## src/rtl/dw_addsub_pipe.sv

```systemverilog
// dw_addsub_pipe: parametrised pipelined adder/subtractor.
// The carry chain is cut into SEGS slices of SEG_W bits. Each stage adds its
// slice and hands the carry to the next registered stage. Upper operand
// slices and the mode bits travel with their transaction. Lower result
// slices ride forward in the same vector that still holds the pending bits of a.
//
// Handshake: a transfer happens on a side when valid & ready are both high.
// The pipeline advances as one unit (w_adv = out_ready | ~out_valid).
// in_ready equals w_adv. While w_adv is low, every stage holds, bubbles included.
// out_valid, res, co and ovf stay stable until out_ready is seen.
// WIDTH must be a multiple of SEGS, and WIDTH must be at least 2.
module dw_addsub_pipe #(
  parameter int WIDTH = 16,
  parameter int SEGS  = 2
) (
  input  logic             clk,
  input  logic             rst_n,
  input  logic             in_valid,
  output logic             in_ready,
  input  logic [WIDTH-1:0] a,
  input  logic [WIDTH-1:0] b,
  input  logic             ci,
  input  logic             op_sub,
  input  logic             tc,
  input  logic             sat,
  output logic             out_valid,
  input  logic             out_ready,
  output logic [WIDTH-1:0] res,
  output logic             co,
  output logic             ovf
);

  localparam int SEG_W = WIDTH / SEGS;
  localparam int LAST  = SEGS - 1;

  // The pending b bits shrink by one slice per stage. They are packed into a
  // single flat bus. Stage k owns WIDTH - k*SEG_W bits, starting at b_off(k).
  function automatic int b_off(input int k);
    return k * WIDTH - (SEG_W * k * (k - 1)) / 2;
  endfunction

  localparam int BTOT = b_off(SEGS);

  logic                 w_adv;
  logic [SEGS-1:0]      w_vld;
  logic [SEGS-1:0]      w_c;
  logic [SEGS-1:0]      w_op;
  logic [SEGS-1:0]      w_tc;
  logic [SEGS-1:0]      w_sat;
  logic [WIDTH-1:0]     w_p    [SEGS];
  logic [WIDTH-1:0]     w_pout [SEGS];
  logic [SEG_W:0]       w_slice[SEGS];
  logic [BTOT-1:0]      w_bbus;

  logic                 r_out_valid;
  logic [WIDTH-1:0]     r_res;
  logic                 r_co;
  logic                 r_ovf;

  assign w_adv    = out_ready | ~r_out_valid;
  assign in_ready = w_adv;

  for (genvar k = 0; k < SEGS; k++) begin : g_stg
    localparam int BW = WIDTH - k * SEG_W;
    localparam logic [WIDTH-1:0] SMASK = WIDTH'({SEG_W{1'b1}}) << (k * SEG_W);

    if (k == 0) begin : g_head
      // Stage 0 reads the ports directly. b is inverted and the carry-in is
      // flipped for subtraction, so a - b - ci = a + ~b + ~ci.
      assign w_vld[0] = in_valid;
      assign w_p[0]   = a;
      assign w_bbus[0 +: WIDTH] = op_sub ? ~b : b;
      assign w_c[0]   = op_sub ? ~ci : ci;
      assign w_op[0]  = op_sub;
      assign w_tc[0]  = tc;
      assign w_sat[0] = sat;
    end else begin : g_reg
      logic             r_vld;
      logic             r_c;
      logic             r_op;
      logic             r_tc;
      logic             r_sat;
      logic [WIDTH-1:0] r_p;
      logic [BW-1:0]    r_b;

      // Register the previous stage's partial result, carry, pending b bits and modes.
      always_ff @(posedge clk or negedge rst_n) begin
        if (!rst_n) begin
          r_vld <= 1'b0;
          r_c   <= 1'b0;
          r_op  <= 1'b0;
          r_tc  <= 1'b0;
          r_sat <= 1'b0;
          r_p   <= '0;
          r_b   <= '0;
        end else if (w_adv) begin
          r_vld <= w_vld[k-1];
          r_c   <= w_slice[k-1][SEG_W];
          r_op  <= w_op[k-1];
          r_tc  <= w_tc[k-1];
          r_sat <= w_sat[k-1];
          r_p   <= w_pout[k-1];
          r_b   <= w_bbus[b_off(k-1) + SEG_W +: BW];
        end
      end

      assign w_vld[k] = r_vld;
      assign w_c[k]   = r_c;
      assign w_op[k]  = r_op;
      assign w_tc[k]  = r_tc;
      assign w_sat[k] = r_sat;
      assign w_p[k]   = r_p;
      assign w_bbus[b_off(k) +: BW] = r_b;
    end

    assign w_slice[k] = {1'b0, w_p[k][k*SEG_W +: SEG_W]}
                      + {1'b0, w_bbus[b_off(k) +: SEG_W]}
                      + (SEG_W + 1)'(w_c[k]);
    assign w_pout[k]  = (w_p[k] & ~SMASK)
                      | (WIDTH'(w_slice[k][SEG_W-1:0]) << (k * SEG_W));
  end

  logic [WIDTH-1:0] w_r;
  logic [WIDTH-1:0] w_res_n;
  logic             w_cout;
  logic             w_co_n;
  logic             w_as;
  logic             w_bxs;
  logic             w_sovf;
  logic             w_ovf_n;

  assign w_r     = w_pout[LAST];
  assign w_cout  = w_slice[LAST][SEG_W];
  assign w_as    = w_p[LAST][WIDTH-1];
  assign w_bxs   = w_bbus[BTOT-1];
  // A subtract reports a borrow, which is the inverse of the adder carry.
  assign w_co_n  = w_op[LAST] ^ w_cout;
  // Signed overflow occurs when a and the effective addend (b, or ~b for a
  // subtract) share a sign and the result sign differs from that sign.
  assign w_sovf  = (w_as == w_bxs) & (w_r[WIDTH-1] != w_as);
  assign w_ovf_n = w_tc[LAST] ? w_sovf : w_co_n;

  // Clamp the raw result on overflow when saturation is requested.
  always_comb begin
    w_res_n = w_r;
    if (w_sat[LAST] && w_ovf_n) begin
      if (w_tc[LAST]) begin
        w_res_n = w_as ? {1'b1, {(WIDTH-1){1'b0}}} : {1'b0, {(WIDTH-1){1'b1}}};
      end else begin
        w_res_n = w_op[LAST] ? '0 : '1;
      end
    end
  end

  // Output register. Data is loaded only for real transactions; bubbles clear valid.
  always_ff @(posedge clk or negedge rst_n) begin
    if (!rst_n) begin
      r_out_valid <= 1'b0;
      r_res       <= '0;
      r_co        <= 1'b0;
      r_ovf       <= 1'b0;
    end else if (w_adv) begin
      r_out_valid <= w_vld[LAST];
      if (w_vld[LAST]) begin
        r_res <= w_res_n;
        r_co  <= w_co_n;
        r_ovf <= w_ovf_n;
      end
    end
  end

  assign out_valid = r_out_valid;
  assign res       = r_res;
  assign co        = r_co;
  assign ovf       = r_ovf;

endmodule

```

## config.mk

```make
export PLATFORM = asap7
export DESIGN_NAME = dw_addsub_pipe
export DESIGN_NICKNAME = d
export VERILOG_FILES = /design/src/rtl/dw_addsub_pipe.sv
export SDC_FILE = /design/constraint.sdc
export NUM_CORES = 1
export LEC_CHECK = 0
export BUFFER_PORTS_ARGS = -buffer_cell BUFx4_ASAP7_75t_R
export CORE_MARGIN = 1
export CORE_UTILIZATION = 50
export CORNER = BC
export DETAILED_ROUTE_END_ITERATION = 16
export PLACE_DENSITY = 0.77
export SLEW_MARGIN = 10
export SYNTH_ARGS = -nofsm -noshare
export SYNTH_HDL_FRONTEND = slang
export SYNTH_SLANG_ARGS = --single-unit
```

## constraint.sdc

```tcl
# times in ps, capacitances in fF
create_clock -name clk -period 340 [get_ports clk]
set_clock_uncertainty 10 [all_clocks]
set_input_delay 51 -clock clk [delete_from_list [all_inputs] [get_ports clk]]
set_output_delay 51 -clock clk [all_outputs]
set_load 0.5 [all_outputs]
```

# [Yosys cells after proc, flatten, opt, wreduce, memory -nomap -nowiden]
# Index checks and enable logic that the tools add are counted.
[totals] elab_cells=34 register_bits=48
[op_classes] mux=7 eq_ne=2 reduce_logical=2 add_sub_neg=4 bitwise_logic=8
[op_table] op="16-bit two-way mux" count=5
[op_table] op="8-bit by 8-bit adder with 9-bit output" count=2
[op_table] op="9-bit by 1-bit adder with 9-bit output" count=2
[op_table] op="16-bit NOT" count=1
[op_table] op="16-bit by 8-bit OR with 16-bit output" count=1
[op_table] op="8-bit by 16-bit OR with 16-bit output" count=1
[op_table] op="1-bit two-way mux" count=2
[op_table] op="1-bit NOT" count=2
[op_table] op="2-bit AND reduction" count=1
[op_table] op="1-bit AND" count=1
[op_table] op="1-bit equality test" count=1
[op_table] op="1-bit logical AND" count=1
[op_table] op="1-bit inequality test" count=1
[op_table] op="1-bit OR" count=1
[op_table] op="1-bit XOR" count=1

# [Longest topological paths before layout]
# Gate-level depths: netlist of the first run.
[depth] word_depth=8 mapped_depth=14 depth_no_buf=12

# [Worst setup path after synthesis of the first run]
# OpenSTA, ideal clock, no wires.
[synth_timing] path_type="in2reg" startpoint="input port op_sub" endpoint="register g_stg[1].g_reg.r_p[7]" stages=14 slack_ps=-48.2 n_path_buf=2 setup_ps=14.7 required_ps=315.3 t_arrival_ps=363.5 cell_sequence="BUFx2 BUFx2 XNOR2x2 FAx1 AND2x2 MAJx2 OR2x2 MAJx2 MAJx2 FAx1 FAx1 XNOR2x2 XNOR2x2 OA21x2"
[synth_between] elab_chain_cells=4 elab_cells_between_ends=5 classes_between="add/sub (2); mux (2); bitwise (1)"
[synth_rtl] item="start, declared" line_no="23" rtl="input logic op_sub,"
[synth_rtl] item="16-bit two-way mux" line_no="72" rtl="assign w_bbus[0 +: WIDTH] = op_sub ? ~b : b;"
[synth_rtl] item="8-bit by 8-bit adder with 9-bit output" line_no="117" rtl="+ {1'b0, w_bbus[b_off(k) +: SEG_W]}"
[synth_rtl] item="9-bit by 1-bit adder with 9-bit output (*)" line_no="118" rtl="+ (SEG_W + 1)'(w_c[k]);"
[synth_rtl] item="16-bit by 8-bit OR with 16-bit output (*)" line_no="120" rtl="| (WIDTH'(w_slice[k][SEG_W-1:0]) << (k * SEG_W));"
[synth_rtl] item="end signal, assigned" line_no="102" rtl="r_p <= w_pout[k-1];"
[synth_rtl] item="end, declared" line_no="83" rtl="logic [WIDTH-1:0] r_p;"
# Mark *: on every way between the ends. The rest lies on a longest branch, timed or not.
# A chain may end at the register's enable or synchronous reset.

# [Final worst setup path of the first run]
[layout_timing] startpoint="register g_stg[1].g_reg.r_p[8]" endpoint="register r_res[8] (netlist: res[8])"
[layout_between] elab_chain_cells=8 elab_cells_between_ends=9 classes_between="add/sub (2); eq/ne (1); mux (2); bitwise (3); reduce/logical (1)"
[layout_rtl] item="8-bit by 8-bit adder with 9-bit output (*)" line_no="117"
[layout_rtl] item="9-bit by 1-bit adder with 9-bit output (*)" line_no="118"
[layout_rtl] item="8-bit by 16-bit OR with 16-bit output" line_no="120"
[layout_rtl] item="1-bit inequality test" line_no="140" rtl="assign w_sovf = (w_as == w_bxs) & (w_r[WIDTH-1] != w_as);"
[layout_rtl] item="1-bit AND" line_no="140"
[layout_rtl] item="1-bit two-way mux" line_no="141" rtl="assign w_ovf_n = w_tc[LAST] ? w_sovf : w_co_n;"
[layout_rtl] item="1-bit logical AND" line_no="146" rtl="if (w_sat[LAST] && w_ovf_n) begin"
[layout_rtl] item="16-bit two-way mux (*)" line_no="146"
[layout_rtl] item="end signal, assigned" line_no="165" rtl="r_res <= w_res_n;"
[layout_rtl] item="end, declared" line_no="56" rtl="logic [WIDTH-1:0] r_res;"
# Marked as above.

==> flow_summary.json, run 1 <==
{
  "m4_wirelength_um": 68,
  "startpoint_type": "flop",
  "ctsResizeCount": 0,
  "grt-ovfl-total": 0,
  "htreeDepth": 2,
  "dieArea_sq_um": 129.0,
  "ys_seq_area_share_pct": 41.56,
  "cts_setup_buffers": 0,
  "period_share_pct": 96.12,
  "ys.flop_type": "DFFASRHQNx1",
  "final_common_cell": "BUFx4",
  "synthCells": 276,
  "yosys_warnings": 1,
  "drv_cap": 0,
  "most-common-layout-cells": "59 x BUFx4, 48 x DFFASRHQNx1, 48 x TIEHIx1",
  "numClockSinks": 48,
  "clock.fmax_ghz": 3.060,
  "drt_iter0_drc": 72,
  "wl_m3_um": 339,
  "clockRootBuffer": "BUFx2",
  "postRouteAntennaNets": 0,
  "power_density_mw_per_mm2": 15600,
  "peakVddDrop_uv": 3651,
  "cp-end-kind": "flop",
  "avgSynthCellArea_sq_um": 0.1586,
  "synth.cell_area_sq_um": 43.78,
  "gp_congestion": 0.5360,
  "num_antenna_cells": 0,
  "grt_max_degree": 49,
  "ys_types": 28,
  "layout.nets": 430,
  "power_leakage_nw": 27.77,
  "clk_latency_ps": 41,
  "syn2layout_area_growth_pct": 23.01,
  "fillers": 442,
  "port_buffers": 59,
  "critPathMaxFanout": 8,
  "wire_per_inst_um": 1.560,
  "m2_length_um": 266,
  "drv_slew": 0,
  "synth-simple-area-share_pct": 10.46,
  "fin_cells": 452,
  "grt_usage_pct": 7.005,
  "synth-seq-cells": 48,
  "num_vias": 2729,
  "synth_comb_area_leader": "compound AO/OA/AOI/OAI gates",
  "arrival_ps": 343,
  "synthXorXnorAreaFrac_pct": 14.02,
  "worst_pin_slew_ps": 112.8,
  "num_rows": 34,
  "via_per_inst": 6.038,
  "layout-drive-gt1-share_pct": 40.36,
  "critical_path_class": "reg -> reg",
  "wl_um": 705,
  "tritoncts": "done",
  "rsz0062_at_grt": "false",
  "synth_compound_area_share_pct": 21.11,
  "hold_violations": 0,
  "status": "completed",
  "dp_hpwl_um": 561.8,
  "period_needed_ps": 326.8,
  "grt_pass1_wl_um": 1162,
  "ctsHoldBuffers": 0,
  "ioPinCount": 60,
  "cts_buffers": 5,
  "die_height_um": 11.36,
  "drcViolationCount": 0,
  "initial_utilization_pct": 51.35,
  "async_flop_share_pct": 100.0,
  "slew_headroom_pct": 64.75,
  "clock_path_buffers": 2,
  "holdWs_ps": 3.974,
  "coreArea_sq_um": 85.26,
  "dr.pass1.iters": 3,
  "finalPower_mw": 0.8400,
  "min_path_type": "in -> async",
  "grt_pass1_vias": 2652,
  "synth_fa_ha_area_share_pct": 4.895,
  "crit_required_ps": 356,
  "dpl.cell_count": 443,
  "setup_viol": 0,
  "path_clk_slew_ps": 29,
  "die_width_um": 11.36
}
## layer usage
metal | up-vias | part of all wire [%] | track usage, %
M2 | 1495 | 38 | 15.71
M6 | 0 | 0 | 0
M5 | 0 | 4.3 | 2.649
M7 | - | 0 | 0
M3 | 149 | 48 | 13.53
M4 | 26 | 9.6 | 2.651
M1 | 1059 | - | -
## where the power goes
part / internal (mW) / switching, mW
clock: 0.0437 / 0.0645
combinational: 0.232 / 0.147
sequential: 0.289 / 0.0642
## cell type report
type	instances	area [sq um]	area share, %
Multi-Input combinational cell	175	22.22	41.26
Sequential cell	48	18.20	33.78
Timing Repair Buffer	73	7.246	13.45
Tie cell	48	2.100	3.898
Tap cell	68	1.983	3.682
Inverter	33	1.443	2.680
Clock buffer	7	0.6707	1.245
## Yosys cell counts, drive strengths merged, types with 5 or more instances
cell       count  area, sq um
AND2          12        1.050
AO21          26        2.274
AOI21          5       0.5832
AOI221        17        3.470
BUF           20        1.997
DFFASRHQN     48        18.20
FA             6        1.225
INV           33        1.443
MAJ            7       0.9185
NAND2          8       0.6998
NOR2          24        2.100
OA21           6       0.6124
OA211          7       0.8165
XNOR2         19        3.091
XOR2          19        3.047
## sequential cells by signal (all words and copies together), names as in the netlist
signal             cells
g_stg.g_reg.r_op       1
out_valid              1
g_stg.g_reg.r_vld      1
g_stg.g_reg.r_c        1
co                     1
g_stg.g_reg.r_tc       1
g_stg.g_reg.r_p       16
ovf                    1
g_stg.g_reg.r_sat      1
res                   16
g_stg.g_reg.r_b        8
## stage by stage
stage / worst slack (ps) / instance area (sq um) / setup TNS, ps / util, %
6_report: 13.20 / 53.86 / 0 / 63.17
5_1_grt: 0.2603 / 53.86 / 0 / 63.17
3_5_place_dp: 0.2120 / 52.98 / 0 / 62.14
3_3_place_gp: 5.102 / 52.98 / 0 / 62.14
4_1_cts: 2.649 / 53.65 / 0 / 62.93
2_1_floorplan: -15.19 / 46.22 / -15.19 / -
## final timing paths
check,end,startpoint,depth (start not counted),slack (ps)
max,res[8]$_DFFE_PN0P_,g_stg[1].g_reg.r_p[8]$_DFFE_PN0P_,11,13
min,out_valid$_DFFE_PN0P_,rst_n,1,4
max reg2reg,res[8]$_DFFE_PN0P_,g_stg[1].g_reg.r_p[8]$_DFFE_PN0P_,11,13
min reg2reg,res[5]$_DFFE_PN0P_,g_stg[1].g_reg.r_p[5]$_DFFE_PN0P_,1,32
max in group asynchronous,g_stg[1].g_reg.r_p[13]$_DFFE_PN0P_,rst_n,1,277
min in group clk,g_stg[1].g_reg.r_p[9]$_DFFE_PN0P_,a[9],2,15
## critical path, cell delays in order, from the launching register on
cell	delay (ps)
DFFASRHQNx1	43
INVx1	12
FAx1	24
INVx1	18
FAx1	27
MAJx2	23
MAJx2	20
OA211x2	23
XNOR2x1	20
AOI211x1	27
OA211x2	48
AOI221x1	16
## kinds of logic (layout without fill, tap and decap cells)
family,after synthesis,after routing
AO/OA/AOI/OAI,71,72
buffers and inverters,53,113
AND/OR/NAND/NOR,52,52
flip-flops,48,48
XOR/XNOR,38,38
adder cells (fa/ha/maj),13,13
other,1,48
No activity file was read; power rests on OpenSTA's default activity.
==> run 2: changes to the inputs <==
--- a/config.mk
+++ b/config.mk
@@ -5,12 +5,14 @@
 export SDC_FILE = /design/constraint.sdc
 export NUM_CORES = 1
 export LEC_CHECK = 0
+export ABC_AREA = 1
 export BUFFER_PORTS_ARGS = -buffer_cell BUFx4_ASAP7_75t_R
 export CORE_MARGIN = 1
 export CORE_UTILIZATION = 50
 export CORNER = BC
+export CTS_BUF_LIST = BUFx4_ASAP7_75t_R BUFx8_ASAP7_75t_R
 export DETAILED_ROUTE_END_ITERATION = 16
-export PLACE_DENSITY = 0.77
+export PLACE_DENSITY = 0.76
 export SLEW_MARGIN = 10
 export SYNTH_ARGS = -nofsm -noshare
 export SYNTH_HDL_FRONTEND = slang
==> run 2 against run 1 <==
Combinational power increased by 40%. Die area increased by 13%. Count of clock-buffer cells in the layout decreased by 2. Non-clock buffer count decreased by 6. Via count increased by 15%. Final cell count increased by 22%. Core utilization decreased by 2.9 points. Clock power increased by 10%. Synthesized cell count increased by 36%. Total power increased by 16%. Critical path type unchanged. Largest power group unchanged. Highest routed layer unchanged.
==> flow_summary.json, run 2 <==
{
  "critPathMaxFanout": 16,
  "async_flop_share_pct": 100.0,
  "post-synth-top-count-cell": "INVx1",
  "coreArea_sq_um": 100.3,
  "period_needed_ps": 295.5,
  "grt_pass1_vias": 3099,
  "rsz0062_at_grt": "false",
  "die_width_um": 12.08,
  "synth-seq-cells": 48,
  "numClockSinks": 48,
  "dp_hpwl_um": 632.8,
  "finalWorstSetupSlack_ps": 44.46,
  "crit_end": "res[6]$_DFFE_PN0P_",
  "worst_pin_slew_ps": 119.5,
  "ioPinCount": 60,
  "critical_path_class": "reg -> reg",
  "grt-ovfl-total": 0,
  "final_common_cell": "INVx1",
  "htreeDepth": 2,
  "path_clk_slew_ps": 22,
  "gp_congestion": 0.5317,
  "cts_buffers": 5,
  "crit_chain": "INVx1 > FAx1 > INVx1 > FAx1 > INVx1 > NAND2x1 > AOI21x1 > AOI21x1 > NAND2x1 > AOI21x1 > OAI21x1 > BUFx6f > NAND2x1 > AOI21x1",
  "synth_area_leaders": "DFFASRHQNx1 36%, AOI21x1 8.5%, XOR2x2 7.9%, NOR2x1 6.9%, AO21x1 6.0%",
  "worstReg2RegStart": "g_stg[1].g_reg.r_p[8]$_DFFE_PN0P_",
  "holdWs_ps": 2.506,
  "grt_pass1_wl_um": 1358,
  "ys.flop_type": "DFFASRHQNx1",
  "reg2reg_depth": 14,
  "power_density_mw_per_mm2": 16080,
  "num_rows": 37,
  "min_path_type": "in -> async",
  "yosys.area.top_type": "DFFASRHQNx1",
  "crit_required_ps": 361,
  "synth_commonest_cells": "65 x INVx1, 48 x DFFASRHQNx1, 40 x NOR2x1",
  "drt_iter0_drc": 74,
  "power_leakage_nw": 32.63,
  "via_per_inst": 5.687,
  "crit_path_start": "g_stg[1].g_reg.r_p[8]$_DFFE_PN0P_",
  "period_share_pct": 86.92,
  "wl_um": 776,
  "crit_family": "buffers and inverters",
  "avgSynthCellArea_sq_um": 0.1352,
  "layout-drive-gt1-share_pct": 32.57,
  "r2r_setup_slack_ps": 44,
  "clock.fmax_ghz": 3.384,
  "setup_viol": 0,
  "dr.pass1.iters": 2,
  "most-common-layout-cells": "65 x INVx1, 64 x BUFx4, 48 x DFFASRHQNx1, 48 x TIEHIx1, 40 x NOR2x1",
  "place_ws_ps": 3.251,
  "drcViolationCount": 0,
  "yosysTopAreaCellShare_pct": 35.79,
  "initial_utilization_pct": 50.67,
  "finalPower_mw": 0.9734,
  "ys_types": 27,
  "drv_slew": 0,
  "cp-end-kind": "flop",
  "synthCells": 376,
  "clockRootBuffer": "BUFx4",
  "critPathMaxStageDelay_ps": 41,
  "dieArea_sq_um": 146.0,
  "clock_path_buffers": 2,
  "slowest_stage": "DFFASRHQNx1",
  "layout.nets": 524,
  "crit_cells": 14,
  "postRouteAntennaNets": 0,
  "crit_top_cell": "AOI21x1",
  "die_height_um": 12.08,
  "ys_seq_area_share_pct": 35.79,
  "status": "completed",
  "ctsHoldBuffers": 0,
  "num_antenna_cells": 0,
  "hold_violations": 0,
  "peakVddDrop_uv": 4863,
  "synth.cell_area_sq_um": 50.84,
  "ctsResizeCount": 0,
  "num_vias": 3145,
  "startpoint_type": "flop",
  "wire_per_inst_um": 1.403,
  "port_buffers": 59,
  "r2r_end": "res[6]$_DFFE_PN0P_",
  "slew_headroom_pct": 62.65,
  "syn2layout_area_growth_pct": 19.04,
  "yosys_warnings": 1,
  "clk_latency_ps": 44,
  "drv_cap": 0,
  "grt_max_degree": 49,
  "cp_num_buf_inv": 4,
  "grt_usage_pct": 7.000,
  "cts_setup_buffers": 0,
  "arrival_ps": 316,
  "tritoncts": "done"
}
-- run 2: changes by cell type after synthesis, moves of 7 or more --
cell,previous run,this run
AOI21x1,5,37
AOI221x1,17,0
OAI21x1,1,12
NOR2x2,0,7
NAND2x2,0,12
XNOR2x2,16,7
INVx1,33,65
NAND2x1,8,24
NOR2x1,24,40
AND2x2,12,21
AO21x1,26,35
-- run 2: cells by family after synthesis --
kind of cell	Yosys count	synth area share, %
adder cells (fa/ha/maj)	8	2.925
AND/OR/NAND/NOR	105	20.39
AO/OA/AOI/OAI	90	18.58
other	1	0.08603
flip-flops	48	35.79
buffers and inverters	86	10.07
XOR/XNOR	38	12.16
-- run 2: layout make-up --
cell class                 count  area (sq um)
fill                         562         39.82
tie                           48         2.100
inverter                      67         2.974
multi-input combinational    241         27.48
timing repair buffer          67         6.838
sequential                    48         18.20
clock buffer                   5        0.5103
clock inverter                 3        0.2624
tap                           74         2.158
-- run 2: per-layer routing --
| metal | global-route usage [%] | vias up | wire length [um] |
|---|---|---|---|
| M6 | 0 | 0 | 0 |
| M4 | 1.891 | 34 | 71 |
| M3 | 13.29 | 148 | 366 |
| M2 | 16.93 | 1694 | 306 |
| M7 | 0 | - | 0 |
| M1 | - | 1269 | - |
| M5 | 2.404 | 0 | 32 |
-- run 2: worst min path at each step --
| stage | startpoint | to | cells after the start |
|---|---|---|---|
| global placement | g_stg[1].g_reg.r_vld$_DFFE_PN0P_ | out_valid$_DFFE_PN0P_ | 1 |
| detailed placement | g_stg[1].g_reg.r_vld$_DFFE_PN0P_ | out_valid$_DFFE_PN0P_ | 1 |
| CTS | rst_n | g_stg[1].g_reg.r_p[12]$_DFFE_PN0P_ | 1 |
| floorplan | rst_n | co$_DFFE_PN0P_ | 0 |
| finish | rst_n | g_stg[1].g_reg.r_p[12]$_DFFE_PN0P_ | 1 |
| global route | rst_n | g_stg[1].g_reg.r_b[4]$_DFFE_PN0P_ | 1 |
-- run 2: worst reg2reg max path: stages, from the launching register on --
cell and delay [ps]:
DFFASRHQNx1 41, INVx1 15, FAx1 34, INVx1 19
FAx1 22, INVx1 17, NAND2x1 9, AOI21x1 19
AOI21x1 13, NAND2x1 10, AOI21x1 11, OAI21x1 14
BUFx6f 26, NAND2x1 14, AOI21x1 9
-- run 2: report_power, final --
group	total, mW	internal (mW)	switching (mW)
Sequential	0.325	0.284	0.0412
Clock	0.119	0.0416	0.0770
Combinational	0.530	0.263	0.267
-- run 2: stage by stage --
stage,cells,utilization [%],instance area [sq um],TNS [ps]
floorplan,423,-,53.28,-1.826
global placement,545,59.55,59.75,0
detailed placement,545,59.55,59.75,0
CTS,553,60.32,60.52,0
global route,553,60.32,60.52,0
finish,553,60.32,60.52,0
